<file path="config.mk">
export PLATFORM = ihp-sg13g2
export DESIGN_NAME = alu_share_arbiter
export DESIGN_NICKNAME = d
export VERILOG_FILES = /design/src/rtl/alu_pkg.sv /design/src/rtl/rr_arbiter2.sv /design/src/rtl/alu_share_arbiter.sv
export SDC_FILE = /design/constraint.sdc
export NUM_CORES = 1
export LEC_CHECK = 0
export BUFFER_PORTS_ARGS = -buffer_cell sg13g2_buf_2
export CORE_ASPECT_RATIO = 0.8
export CORE_UTILIZATION = 43
export DETAILED_ROUTE_END_ITERATION = 8
export HOLD_SLACK_MARGIN = 0.15
export MAX_ROUTING_LAYER = Metal4
export PLACE_DENSITY = 0.79
export RECOVER_POWER = 25
export SYNTH_ARGS = -nofsm -noshare
export SYNTH_HDL_FRONTEND = slang
export SYNTH_SLANG_ARGS = --single-unit
</file>
<file path="constraint.sdc">
create_clock -name clk -period 1.02 [get_ports clk]
set_clock_uncertainty 0.1 [all_clocks]
set_input_delay 0.153 -clock clk [delete_from_list [all_inputs] [get_ports clk]]
set_output_delay 0.153 -clock clk [all_outputs]
set_load 0.01 [all_outputs]
</file>
<file path="src/rtl/alu_pkg.sv">
// Shared definitions for the ALU sharing block.
// Contents:
//   - 5-bit ALU op codes (OP_LUI .. OP_SUB, plus OP_NOP as the idle op)
//   - is_branch_op(): true for the six compare-and-branch ops
//   - alu_state_e: sharing FSM state encoding (IDLE/EXEC/RESP, 2 bits)
package alu_pkg;

    localparam logic [4:0] OP_LUI   = 5'b00000;
    localparam logic [4:0] OP_AUIPC = 5'b00001;
    localparam logic [4:0] OP_ADD   = 5'b00010;
    localparam logic [4:0] OP_BEQ   = 5'b00011;
    localparam logic [4:0] OP_BNE   = 5'b00100;
    localparam logic [4:0] OP_BLT   = 5'b00101;
    localparam logic [4:0] OP_BGE   = 5'b00110;
    localparam logic [4:0] OP_BLTU  = 5'b00111;
    localparam logic [4:0] OP_BGEU  = 5'b01000;
    localparam logic [4:0] OP_SLT   = 5'b01001;
    localparam logic [4:0] OP_SLTU  = 5'b01010;
    localparam logic [4:0] OP_XOR   = 5'b01011;
    localparam logic [4:0] OP_OR    = 5'b01100;
    localparam logic [4:0] OP_AND   = 5'b01101;
    localparam logic [4:0] OP_SLL   = 5'b01110;
    localparam logic [4:0] OP_SRL   = 5'b01111;
    localparam logic [4:0] OP_SRA   = 5'b10000;
    localparam logic [4:0] OP_SUB   = 5'b10001;
    localparam logic [4:0] OP_NOP   = 5'b10010;

    typedef enum logic [1:0] {
        ST_IDLE = 2'd0,
        ST_EXEC = 2'd1,
        ST_RESP = 2'd2
    } alu_state_e;

    // Branch ops occupy the contiguous range BEQ..BGEU.
    function automatic logic is_branch_op(input logic [4:0] op);
        return (op >= OP_BEQ) && (op <= OP_BGEU);
    endfunction

endpackage

</file>
<file path="src/rtl/rr_arbiter2.sv">
// Two-way round-robin grant logic (purely combinational).
// Ports:
//   valid0, valid1 : requester valids
//   last_grant     : index of the requester granted most recently
//   grant          : one-hot grant, bit i for requester i (0 when nobody asks)
//   grant_idx      : index of the granted requester
//   grant_any      : at least one requester is granted
module rr_arbiter2 (
    input  logic       valid0,
    input  logic       valid1,
    input  logic       last_grant,
    output logic [1:0] grant,
    output logic       grant_idx,
    output logic       grant_any
);

    always_comb begin
        grant_any = valid0 | valid1;
        grant_idx = 1'b0;
        if (valid0 && valid1) begin
            // Contention: whoever did not win last time goes now.
            grant_idx = ~last_grant;
        end else if (valid1) begin
            grant_idx = 1'b1;
        end
        grant = 2'b00;
        if (grant_any) begin
            grant = grant_idx ? 2'b10 : 2'b01;
        end
    end

endmodule

</file>
<file path="src/rtl/alu_share_arbiter.sv">
// Shares one external combinational ALU between two requesters
// (req0 = execute stage, req1 = address/branch helper).
// One transaction at a time: accept in IDLE, let the ALU settle from the
// registered operands in EXEC, hold the captured result in RESP until the
// owning requester takes it.
// Ports:
//   clk, rst_n                      : clock, async active-low reset
//   req{0,1}_valid/ready/op/a/b     : op request channels
//   rsp{0,1}_valid/ready/result/zero: result return channels
//   alu_op, alu_in1, alu_in2        : registered drive into the ALU
//   alu_result, alu_zero            : ALU outputs
//   dbg_state                       : current FSM state
//
// Handshake: a transfer happens on a channel in every cycle where both
// valid and ready are high at the rising clock edge. req*_ready is only
// ever high in IDLE for the granted requester and is a combinational
// function of both req*_valid. rsp*_valid, once high, stays high with
// stable result/zero until the matching rsp*_ready is seen.
module alu_share_arbiter
    import alu_pkg::*;
#(
    parameter int               DATA_W  = 32,
    parameter int               OP_W    = 5,
    parameter logic [OP_W-1:0]  IDLE_OP = OP_NOP
) (
    input  logic              clk,
    input  logic              rst_n,
    input  logic              req0_valid,
    output logic              req0_ready,
    input  logic [OP_W-1:0]   req0_op,
    input  logic [DATA_W-1:0] req0_a,
    input  logic [DATA_W-1:0] req0_b,
    input  logic              req1_valid,
    output logic              req1_ready,
    input  logic [OP_W-1:0]   req1_op,
    input  logic [DATA_W-1:0] req1_a,
    input  logic [DATA_W-1:0] req1_b,
    output logic              rsp0_valid,
    input  logic              rsp0_ready,
    output logic [DATA_W-1:0] rsp0_result,
    output logic              rsp0_zero,
    output logic              rsp1_valid,
    input  logic              rsp1_ready,
    output logic [DATA_W-1:0] rsp1_result,
    output logic              rsp1_zero,
    output logic [OP_W-1:0]   alu_op,
    output logic [DATA_W-1:0] alu_in1,
    output logic [DATA_W-1:0] alu_in2,
    input  logic [DATA_W-1:0] alu_result,
    input  logic              alu_zero,
    output logic [1:0]        dbg_state
);

    alu_state_e        state_q, state_d;
    logic              owner_q, owner_d;
    logic              last_grant_q, last_grant_d;
    logic [OP_W-1:0]   op_q, op_d;
    logic [DATA_W-1:0] in1_q, in1_d;
    logic [DATA_W-1:0] in2_q, in2_d;
    logic [DATA_W-1:0] result_q, result_d;
    logic              zero_q, zero_d;

    logic [1:0] grant;
    logic       grant_idx;
    logic       grant_any;
    logic       rsp_take;

    rr_arbiter2 u_arb (
        .valid0     (req0_valid),
        .valid1     (req1_valid),
        .last_grant (last_grant_q),
        .grant      (grant),
        .grant_idx  (grant_idx),
        .grant_any  (grant_any)
    );

    always_comb begin
        state_d      = state_q;
        owner_d      = owner_q;
        last_grant_d = last_grant_q;
        op_d         = op_q;
        in1_d        = in1_q;
        in2_d        = in2_q;
        result_d     = result_q;
        zero_d       = zero_q;
        req0_ready   = 1'b0;
        req1_ready   = 1'b0;
        rsp_take     = owner_q ? rsp1_ready : rsp0_ready;

        case (state_q)
            ST_IDLE: begin
                req0_ready = grant[0];
                req1_ready = grant[1];
                if (grant_any) begin
                    op_d         = grant_idx ? req1_op : req0_op;
                    in1_d        = grant_idx ? req1_a  : req0_a;
                    in2_d        = grant_idx ? req1_b  : req0_b;
                    owner_d      = grant_idx;
                    last_grant_d = grant_idx;
                    state_d      = ST_EXEC;
                end
            end
            ST_EXEC: begin
                // The ALU only drives the output that is meaningful for the
                // op class, so the other one is forced to 0 on capture.
                if (is_branch_op(op_q)) begin
                    result_d = '0;
                    zero_d   = alu_zero;
                end else begin
                    result_d = alu_result;
                    zero_d   = 1'b0;
                end
                state_d = ST_RESP;
            end
            ST_RESP: begin
                if (rsp_take) begin
                    op_d    = IDLE_OP;
                    in1_d   = '0;
                    in2_d   = '0;
                    state_d = ST_IDLE;
                end
            end
            default: begin
                state_d = ST_IDLE;
            end
        endcase
    end

    always_ff @(posedge clk or negedge rst_n) begin
        if (!rst_n) begin
            state_q      <= ST_IDLE;
            owner_q      <= 1'b0;
            last_grant_q <= 1'b1;
            op_q         <= IDLE_OP;
            in1_q        <= '0;
            in2_q        <= '0;
            result_q     <= '0;
            zero_q       <= 1'b0;
        end else begin
            state_q      <= state_d;
            owner_q      <= owner_d;
            last_grant_q <= last_grant_d;
            op_q         <= op_d;
            in1_q        <= in1_d;
            in2_q        <= in2_d;
            result_q     <= result_d;
            zero_q       <= zero_d;
        end
    end

    assign rsp0_valid  = (state_q == ST_RESP) && !owner_q;
    assign rsp1_valid  = (state_q == ST_RESP) &&  owner_q;
    assign rsp0_result = result_q;
    assign rsp1_result = result_q;
    assign rsp0_zero   = zero_q;
    assign rsp1_zero   = zero_q;
    assign alu_op      = op_q;
    assign alu_in1     = in1_q;
    assign alu_in2     = in2_q;
    assign dbg_state   = state_q;

endmodule

</file>
After elaboration in Yosys (flattened, before gate mapping)
Index checks and enable logic that the tools add are counted.
Storage, ports and cells
  output and inout bits: 141
  logic and storage cells: 49
  bits of input ports: 177
  flip-flop bits (word level): 106
Operators by class
  equal/unequal tests: 4
  multiplexer cells: 23
  order comparisons: 2
  bitwise gates (word level): 2
  reductions and logical operators: 10
Operators with widths (count)
  $mux 32: 6
  $pmux 32 s2: 2
  $mux 5: 3
  $pmux 5 s2: 1
  $mux 2: 4
  $mux 1: 6
  $pmux 2 s3: 1
  $ge 5x2->1 const B: 1
  $le 5x4->1 const B: 1
  $logic_and 1x1->1: 4
  $ne 2x2->1 const B: 2
  $reduce_and 2->1: 2
  $reduce_and 3->1: 1
  $eq 2x1->1 const B: 1
  $eq 2x2->1 const B: 1
  $logic_not 2->1: 1
  $reduce_bool 2->1: 1
  $logic_not 1->1: 1
  $not 1->1: 1
  $or 1x1->1: 1

Logic depth before layout (Yosys ltp)
Gate-level depths: netlist of the first run.
  depth after elaboration: 5
  gate-level depth with buffers: 8

Hierarchy
A second synthesis of the first run with hierarchy kept.
Second synthesis, totals
  cells, all modules: 765
  area, all modules: 12802.4 um2
Modules (own cells, without submodules)
  alu_share_arbiter: area an instance 12753.4 um2, instances 1, seq. area each 5192.8 um2, cells each 759
  rr_arbiter2: area an instance 49.0 um2, instances 1, seq. area each 0.0 um2, cells each 6

Worst setup path before layout of the first run
OpenSTA, ideal clock, no wires.
  kind: register to register
  start point: register state_q[0], in the netlist dbg_state[0]
  end point: register op_q[0], in the netlist alu_op[0]
  setup time: 122 ps
  required time: 798 ps
  stages on the path, launching flop included: 7
  data arrival time: 869 ps
  path slack: -71 ps
  cell sequence: dfrbpq_1 -> nand2b_1 -> buf_4 -> o21ai_1 -> buf_8 -> buf_8 -> mux2_1
Between the ends
  cells in the longest elaborated chain, start to end: 3
  elaborated cells between the ends (all ways): 7
  classes of those cells: eq/ne: 3; mux: 1; reduce/logical: 3
RTL lines
  start: declaration: RTL line alu_share_arbiter.sv:54  | alu_state_e state_q, state_d;
  start signal: assignment: RTL line alu_share_arbiter.sv:140  | state_q <= state_d;
  $eq 2x2->1 or $logic_not 2->1 (tied branches): RTL line alu_share_arbiter.sv:90  | case (state_q)
  $ne 2x2->1 (no line) or $reduce_bool 2->1 (tied branches)
  $reduce_and 3->1 (no line)
  end signal: assignment: RTL line alu_share_arbiter.sv:143  | op_q <= op_d;
  end: declaration: RTL line alu_share_arbiter.sv:57  | logic [OP_W-1:0] op_q, op_d;
Parallel ways exist; a longest one is shown, timed or not.
A chain may end at the register's enable or synchronous reset.

Worst setup path in the final report of the first run
  start point: register owner_q
  end point: register in2_q[12], in the netlist alu_in2[12]
Between the ends
  cells in the longest elaborated chain, start to end: 3
RTL lines
  start: declaration: RTL line alu_share_arbiter.sv:55  | logic owner_q, owner_d;
  start signal: assignment: RTL line alu_share_arbiter.sv:141  | owner_q <= owner_d;
  $mux 1: RTL line alu_share_arbiter.sv:88  | rsp_take = owner_q ? rsp1_ready : rsp0_ready;
  $ne 2x2->1 (no line)
  $reduce_and 3->1 (no line)
  end signal: assignment: RTL line alu_share_arbiter.sv:145  | in2_q <= in2_d;
  end: declaration: RTL line alu_share_arbiter.sv:59  | logic [DATA_W-1:0] in2_q, in2_d;
Every way passes these cells.

==> results of run 1 <==
-- sequential cells by signal, summed over array words and instances, names as in the netlist --
| signal | cells |
|---|---|
| alu_in1 | 32 |
| alu_in2 | 32 |
| rsp0_result | 32 |
| alu_op | 5 |
| dbg_state | 2 |
| last_grant_q | 1 |
| owner_q | 1 |
| rsp0_zero | 1 |
-- synthesized netlist by cell type --
library cell | number | area [µm²]
nand4_1 | 20 | 218
inv_1 | 7 | 38.1
nand3_1 | 49 | 445
nor2b_1 | 3 | 27.2
buf_8 | 9 | 212
mux2_1 | 21 | 381
buf_16 | 1 | 45.4
buf_2 | 26 | 236
nor3_1 | 1 | 9.07
a21oi_2 | 1 | 14.5
nor2_2 | 1 | 10.9
or4_1 | 1 | 14.5
a21o_1 | 52 | 660
nand2b_1 | 5 | 45.4
nand2_1 | 82 | 595
buf_1 | 48 | 348
nor2_1 | 5 | 36.3
inv_2 | 1 | 7.26
o21ai_1 | 105 | 953
a21oi_1 | 49 | 445
buf_4 | 8 | 116
and2_1 | 3 | 27.2
dfrbpq_1 | 106 | 5190
-- repair_timing --
action / in CTS / in global routing
setup buffers: 16 / 7
hold endpoints to repair: 109 / 1
setup endpoints to repair: 101 / 108
resized for setup: 54 / 12
pin swaps: 46 / 7
-- worst max path at each step --
stage                            start     endpoint  slack [ns]  cells after the start
after global placement         owner_q  alu_in2[16]       -0.18                      5
after CTS                 dbg_state[1]   rsp0_valid       -0.19                      5
after floorplan           dbg_state[0]    alu_op[0]       -0.04                      6
after detailed placement  dbg_state[0]   alu_in2[6]       -0.20                      7
after global routing      dbg_state[0]  alu_in2[31]       -0.27                      9
final                          owner_q  alu_in2[12]       -0.24                      6
-- final cells by class --
type	count	area, µm²	share of cell area (%)
repair buffers	661	8230	45.1
inverters	8	47.2	0.259
clock buffers	26	815	4.46
flip-flops and latches	106	5200	28.5
clock inverters	6	32.7	0.179
multi-input cells	398	3920	21.5
-- power breakdown --
group,total [mW],internal [mW],switching [mW]
clock,3.73,2.46,1.26
sequential,9.06,8.25,0.805
combinational,10.0,5.58,4.46
total,22.8,16.3,6.53
-- logic make-up after synthesis --
group           Yosys count  share of synthesized area [%]
simple gates            170                           14.2
compound gates          207                           20.6
flops                   106                           51.5
buf+inv                 100                           9.96
mux                      21                           3.78
-- metrics by stage --
step	hold WS (ns)	area (µm²)
global route	0.125	18200
floorplan	0.150	10100
CTS	0.0564	18200
global placement	0.181	13900
detailed placement	0.187	13900
finish	0.134	18200
-- critical path: stages (launching register included) --
cell and delay (ns):
dfrbpq_2 0.19, mux2_1 0.18, o21ai_1 0.18, buf_2 0.14, buf_8 0.10, buf_16 0.09, mux2_1 0.17
-- per-layer routing --
metal	vias up	track usage, %	share of wire, %
Metal5	-	-	0
Metal1	3354	-	-
Metal3	525	21.4	41
Metal2	3465	37.3	48
Metal4	0	3.03	11
==> results.txt, run 1 <==
Outcome -> finished, violations left
Final Non-Filler Cells -> 1205
Metal4 wire len -> 4.35 mm
Initial Util -> 44.6%
Endpoint, Worst Hold -> dbg_state[1]
Total gr overflow -> 0
CTS H-Tree Depth -> 4
Min Tclk post-route -> 1.26 ns
Nets -> 1369
Rel. slew slack -> 91.3%
CTS buffer count -> 17
Max-fanout violation count -> 1
Most common cell after layout, fill and taps aside -> buf_2
Arr. time, crit path -> 1.34 ns
Clk pin slew, worst setup/hold paths -> 0.03 ns
Pwr Total -> 22.8 mW
Syn Inst Count -> 604
Most frequent cells in the layout -> buf_2 (316), dlygate4sd3_1 (172), buf_1 (114), o21ai_1 (105), dfrbpq_1 (101)
Hold_sp -> rsp1_ready
Period utilization -> 124%
PwrDens -> 1250 nW/µm²
Die area -> 35400 µm²
Synth Area per Inst -> 16.7 µm²
Count of buffers from port buffering -> 317
Yosys reg bits -> 106
Number of global-route vias before repair -> 7335
Fin. Hold Viols -> 0
Min-Delay Path Class -> input pin to register
Peak Freq -> 791 MHz
VDD IR max -> 28.2 mV
Die Y -> 172 µm
Syn nets -> 781
Area Overhead vs Synth -> 81.1%
CP Class -> register to register
GPL Wtd Cong -> 0.778
Residual DRC -> 0
Clock sink count -> 106
Initial antenna violation count -> 0
R2R setup slack -> -0.24 ns
CTS tree -> done
Synth Warn # -> 1
Pre-antenna DRT Iters -> 4
R2R Path End -> alu_in2[12]
Largest net degree at the start of global routing -> 17
Fillers -> 736
First-pass GRT wire length -> 57.8 mm
Synthesized cell area -> 10100 µm²
Detail Route Antenna Nets -> 0
Post-synthesis sequential area ratio -> 51.5%
Setup violators final -> 164
Final setup TNS -> -18.78 ns
P_leak -> 512 nW
Row count -> 35
Vias per cell -> 6.09
RSZ-0062 raised after global routing -> true
Final core utilization -> 80.7%
Fin. max-slew vios -> 0
Setup WS post-layout -> -0.244 ns
Startpoint types -> register
Worst EP required -> 1.09 ns
Metal2 Wirelength -> 19.5 mm
Hold Buf Count CTS -> 172
Fraction of layout instances using a drive strength above 1 -> 34.9%
DR WL Metal3 -> 16.7 mm
Violated checks -> max-fanout violations, negative setup slack
Placeable Area -> 22600 µm²
Routed wire per std cell -> 33.7 µm
R2R depth -> 6
Least-Margin Pin Slew -> 0.219 ns
Post-DP HPWL -> 24.9 mm
Clock latency on the worst-skew pair -> 0.30 ns
CP Capture Type -> register
Crit-path max FO -> 8
DP Worst Slack -> -0.204 ns
Starting DRT DRC Count -> 643
Max Root-Sink Buffers -> 2
Max-Cap Viols -> 0
Die X -> 206 µm
Worst R2R Start -> owner_q
Hold Path Cell Cnt -> 4
WL final -> 40.6 mm
Distinct cells, synth -> 23
CTS Root Cell -> buf_8
I/O pin cnt -> 318
Dpl cells -> 980
N_diodes -> 0
Gr usage total -> 20.6%
Tapcells -> 0
Vias -> 7344
(Power assumes the default switching activity.)
==> inputs of run 2 (changes only) <==
PLACE_DENSITY = default   (was 0.79)
PLACE_DENSITY_LB_ADDON = 0.15   (was default)
==> results.txt, run 2 (synthesis results as in run 1) <==
Clk pin slew, worst setup/hold paths -> 0.03 ns (about the same)
Vias per cell -> 5.88 (-3.5%)
Crit-path max FO -> 4 (-4)
P_leak -> 477 nW (-6.7%)
Psw -> 6.56 mW (+0.44%)
CTS buffer count -> 17 (unchanged)
Clock group share of total power -> 16.0% (-0.3 points)
Tapcells -> 0 (unchanged)
Sw frac -> 28.4% (-0.25 points)
Final setup TNS -> -16.68 ns (+2.10 ns)
Arr. time, crit path -> 0.96 ns (-0.38 ns)
I/O pin cnt -> 318 (unchanged)
Final Non-Filler Cells -> 1213 (+0.66%)
Peak Freq -> 825 MHz (+4.3%)
CTS H-Tree Depth -> 4 (unchanged)
Initial antenna violation count -> 0 (unchanged)
PwrDens -> 1230 nW/µm² (-1.6%)
First-pass GRT wire length -> 54.9 mm (-5.0%)
Violated checks -> max-fanout violations, negative setup slack
Min-Delay Path Class -> input pin to register
Min Tclk post-route -> 1.21 ns (-0.0521 ns)
R2R Path End -> alu_op[0]
RSZ-0062 raised after global routing -> true
Nets -> 1378 (+0.66%)
Hold Path Cell Cnt -> 4 (unchanged)
CP Capture Type -> output port
Die area -> 35400 µm² (unchanged)
Max Root-Sink Buffers -> 2 (unchanged)
Gr usage total -> 19.1% (-1.6 points)
Vias -> 7137 (-2.8%)
CTS Root Cell -> buf_8
Clock latency on the worst-skew pair -> 0.29 ns (about the same)
VDD IR max -> 19.5 mV (-31%)
Clock sink count -> 106 (unchanged)
Worst R2R Start -> dbg_state[1]
Count of buffers from port buffering -> 317 (unchanged)
Fin. max-slew vios -> 0 (unchanged)
Least-Margin Pin Slew -> 0.236 ns (+0.0168 ns)
Gate power share -> 44.9% (+0.9 points)
N_diodes -> 0 (unchanged)
Period utilization -> 119% (-5.1 points)
Routed wire per std cell -> 31.5 µm (-6.6%)
Die Y -> 172 µm (unchanged)
R2R setup slack -> -0.18 ns (+0.06 ns)
Initial Util -> 44.6% (unchanged)
Placeable Area -> 22600 µm² (unchanged)
Most common cell after layout, fill and taps aside -> buf_2
Worst EP required -> 0.77 ns (-0.32 ns)
Setup violators final -> 169 (+3.0%)
R2R depth -> 8 (+2)
Startpoint types -> register
Post-DP HPWL -> 25.1 mm (+0.92%)
Endpoint, Worst Hold -> dbg_state[1]
DP Area -> 13900 µm² (about the same)
Residual DRC -> 0 (unchanged)
Flop pwr share -> 39.0% (-0.7 points)
Area Overhead vs Synth -> 86.5%
Final Cell Area -> 18800 µm² (+3.0%)
Row count -> 35 (unchanged)
Most frequent cells in the layout -> buf_2 (313), dlygate4sd3_1 (174), buf_1 (109), o21ai_1 (105), dfrbpq_1 (102)
Total gr overflow -> 0 (unchanged)
Number of global-route vias before repair -> 7171 (-2.2%)
Die X -> 206 µm (unchanged)
CTS tree -> done
Largest net degree at the start of global routing -> 17 (unchanged)
Fraction of layout instances using a drive strength above 1 -> 39.7% (+4.9 points)
Max-Cap Viols -> 0 (unchanged)
Dpl cells -> 976 (-0.41%)
Detail Route Antenna Nets -> 0 (unchanged)
Int Pwr -> 16.6 mW (+1.7%)
Max-fanout violation count -> 1 (unchanged)
Rel. slew slack -> 90.6% (-0.67 points)
CP Class -> register to output port
Pre-antenna DRT Iters -> 4 (unchanged)
WL final -> 38.2 mm (-6.0%)
Hold_sp -> rsp1_ready
Starting DRT DRC Count -> 453 (-30%)
Setup WS post-layout -> -0.192 ns (+0.0521 ns)
Fin. Hold Viols -> 0 (unchanged)
Outcome -> finished, violations left
GPL Wtd Cong -> 0.755 (-2.9%)
[run 2: changes by cell type in the layout (fill, tap and decap cells not counted), moves of 2 or more]
cell           change
buf_16             +4
nand2_1           -26
dlygate4sd3_1      +2
buf_2              -3
buf_4              +9
a21oi_2           +27
nand2_2           +26
buf_1              -5
a21oi_1           -27
[run 2: what timing repair did]
action	in CTS	in global routing
hold endpoints to repair	108	7
gates resized for setup	65	80
setup buffers	26	13
pin swaps	7	37
endpoints found under the setup margin	97	153
hold buffers	174	1
[run 2: area by class of cell]
cell class | instances | area [µm²]
sequential | 106 | 5200
timing repair buffer | 670 | 8540
inverter | 8 | 45.4
clock inverter | 6 | 32.7
multi-input combinational | 398 | 4160
fill | 766 | 3820
clock buffer | 25 | 807
[run 2: per-layer routing]
layer | wire length, µm | track usage [%]
Metal2 | 20100 | 36.5
Metal3 | 15100 | 19.3
Metal5 | 0 | -
Metal4 | 2890 | 1.38
[run 2: through the flow]
step           setup WS (ns)  util (%)  hold WS, ns  total power [mW]
4_1_cts               -0.195      80.3       0.0603              21.9
3_5_place_dp          -0.235      61.5        0.186              16.9
5_1_grt               -0.268      83.1       0.0830              24.1
6_report              -0.192      83.1       0.0879              23.1
3_3_place_gp          -0.201      61.4        0.181              16.7
2_1_floorplan        -0.0371         -        0.150              12.9
[run 2: worst max path at each step]
stage	start	to	slack (ns)	cells past startpoint
floorplan	dbg_state[0]	alu_op[0]	-0.04	6
global placement	owner_q	alu_in1[4]	-0.20	5
detailed placement	req0_valid	alu_in1[3]	-0.24	7
CTS	dbg_state[1]	req0_ready	-0.19	6
global route	dbg_state[1]	req0_ready	-0.27	6
finish	dbg_state[1]	req0_ready	-0.19	6
[run 2: critical path, cell delays in order, from the launching register on]
cell      delay [ns]
dfrbpq_2        0.19
buf_2           0.08
nor2_2          0.05
o21ai_1         0.07
buf_2           0.09
nor2_2          0.08
buf_2           0.10
[run 2: power groups by stage]
stage               clock network, mW  registers [mW]  logic, mW
finish                           3.71            9.03       10.4
global route                     3.92            9.17       11.0
CTS                              3.75            8.99       9.18
detailed placement                  0            9.02       7.92
global placement                    0            8.97       7.74
floorplan                           0            9.18       3.75
==> inputs of run 3 (changes only) <==
CELL_PAD_IN_SITES_DETAIL_PLACEMENT = 0   (was default)
CELL_PAD_IN_SITES_GLOBAL_PLACEMENT = 1   (was default)
CORE_UTILIZATION = 32   (was 43)
==> results.txt, run 3 (synthesis results as in run 1) <==
Cell mode on critical path -> mux2_1
Critical Path Max Stage Delay -> 0.19 ns (about the same)
Min Tclk post-route -> 1.22 ns (+0.00343 ns)
Largest net degree at the start of global routing -> 17 (unchanged)
CTS H-Tree Depth -> 4 (unchanged)
Routed wire per std cell -> 29.5 µm (-6.2%)
Setup violators final -> 134 (-21%)
First-pass GRT wire length -> 52.9 mm (-3.6%)
Starting DRT DRC Count -> 405 (-11%)
P_leak -> 950 nW (+99%)
Max-Cap Viols -> 0 (unchanged)
Residual DRC -> 0 (unchanged)
Critical-path top delay cell -> dfrbpq_2
RSZ-0062 raised after global routing -> true
CP Cell Sequence -> mux2_1 > o21ai_1 > buf_2 > buf_8 > buf_16 > mux2_1
Arr. time, crit path -> 1.30 ns (+0.34 ns)
Detail Route Antenna Nets -> 0 (unchanged)
Die Y -> 194 µm (+13%)
Nets -> 1386 (+0.58%)
WL final -> 36.1 mm (-5.5%)
CP Class -> register to register
Die area -> 45200 µm² (+28%)
Gr usage total -> 14.3% (-4.7 points)
Pwr Total -> 23.3 mW (+0.88%)
Register area -> 5200 µm² (about the same)
Count of buffers from port buffering -> 317 (unchanged)
Tapcells -> 0 (unchanged)
Max-fanout violation count -> 1 (unchanged)
VDD IR max -> 22.4 mV (+15%)
Total gr overflow -> 0 (unchanged)
Final Cell Area -> 18900 µm² (+0.44%)
Worst EP required -> 1.10 ns (+0.33 ns)
Clock latency on the worst-skew pair -> 0.30 ns (about the same)
Vias -> 6645 (-6.9%)
Fillers -> 1538 (+100%)
Initial antenna violation count -> 0 (unchanged)
Area Overhead vs Synth -> 87.3%
Setup WS post-layout -> -0.196 ns (-0.00343 ns)
CTS buffer count -> 17 (unchanged)
CTS Root Cell -> buf_8
Clock sink count -> 106 (unchanged)
Outcome -> finished, violations left
DP Area -> 14000 µm² (+0.39%)
Post-DP HPWL -> 26.6 mm (+6.2%)
CTS tree -> done
Pre-antenna DRT Iters -> 4 (unchanged)
Least-Margin Pin Slew -> 0.246 ns (+0.0103 ns)
Period utilization -> 119% (+0.34 points)
Placeable Area -> 30600 µm² (+36%)
DP Worst Slack -> -0.356 ns (-0.120 ns)
Crit-path max FO -> 8 (+4)
Fin. max-slew vios -> 0 (unchanged)
Violated checks -> max-fanout violations, negative setup slack
Die X -> 233 µm (+13%)
Rel. slew slack -> 90.2% (-0.41 points)
Fraction of layout instances using a drive strength above 1 -> 38.0% (-1.7 points)
Fin. Hold Viols -> 0 (unchanged)
Initial Util -> 32.9% (-12 points)
I/O pin cnt -> 318 (unchanged)
CP Capture Type -> register
Most common cell after layout, fill and taps aside -> buf_2
Max Root-Sink Buffers -> 2 (unchanged)
Most frequent cells in the layout -> buf_2 (321), dlygate4sd3_1 (172), buf_1 (108), o21ai_1 (105), dfrbpq_1 (100)
Number of global-route vias before repair -> 7150 (-0.29%)
GPL Wtd Cong -> 0.772 (+2.3%)
Footprint of the multi-input gates -> 4040 µm² (-2.9%)
Clk pin slew, worst setup/hold paths -> 0.03 ns (about the same)
Peak Freq -> 823 MHz (-0.28%)
Min-Delay Path Class -> input pin to register
Vias per cell -> 5.44 (-7.5%)
Row count -> 41 (+17%)
Startpoint types -> register
N_diodes -> 0 (unchanged)
PwrDens -> 1240 nW/µm² (+0.43%)
[run 3: cell count changes in the layout (fill, tap and decap cells not counted), sizes merged]
cell,before,now
buf,521,531
dlygate4sd3,174,172
[run 3: what timing repair did]
item                                   CTS  global route
pin swaps                               52            25
gates resized for setup                104            33
setup buffers                           30             9
hold buffers                           172             1
endpoints found under the hold margin  110             8
setup endpoints to repair              106           151
[run 3: path summary, 6_finish.rpt]
check	from	to	slack, ns	cells past startpoint
max in group asynchronous	rst_n	rsp0_result[12]	-0.14	5
hold / removal	rsp0_ready	dbg_state[1]	0.09	4
hold reg to reg	rsp0_result[1]	rsp0_result[1]	0.20	2
setup / recovery	owner_q	alu_in1[20]	-0.20	6
min in group asynchronous	rst_n	alu_op[2]	0.21	2
setup reg to reg	owner_q	alu_in1[20]	-0.20	6
[run 3: stage by stage]
| step | hold slack [ns] | setup TNS [ns] | instances | utilization, % |
|---|---|---|---|---|
| 2_1_floorplan | 0.150 | -0.962 | 604 | - |
| 3_3_place_gp | 0.184 | -10.62 | 985 | 45.4 |
| 3_5_place_dp | 0.189 | -17.16 | 989 | 45.5 |
| 4_1_cts | 0.0799 | -8.53 | 1214 | 60.6 |
| 5_1_grt | 0.0919 | -22.47 | 1221 | 61.6 |
| 6_report | 0.0942 | -13.74 | 1221 | 61.6 |
[run 3: area by class of cell]
type                            count  area share, %
Inverter                            8          0.250
Multi-Input combinational cell    398           21.4
Sequential cell                   106           27.6
Clock buffer                       25           4.28
Clock inverter                      6          0.173
Timing Repair Buffer              678           46.3
[run 3: routing by layer]
metal / routed length [µm] / GRT usage, % / vias up / part of all wire, %
Metal1: - / - / 3386 / -
Metal2: 19600 / 26.5 / 3086 / 54
Metal4: 1220 / 0.544 / 0 / 3.4
Metal5: 0 / - / - / 0
Metal3: 15200 / 15.6 / 173 / 42
[run 3: worst max-delay path, delay by kind of cell, from the launching register on]
family                 cells  cell delay (ns)
buffers and inverters      3             0.34
AO/OA/AOI/OAI              1             0.14
flip-flops                 1             0.19
multiplexers               2             0.32
[run 3: power breakdown]
part | switching (mW) | internal (mW)
sequential | 0.767 | 8.26
clock | 1.26 | 2.45
combinational | 4.35 | 6.25
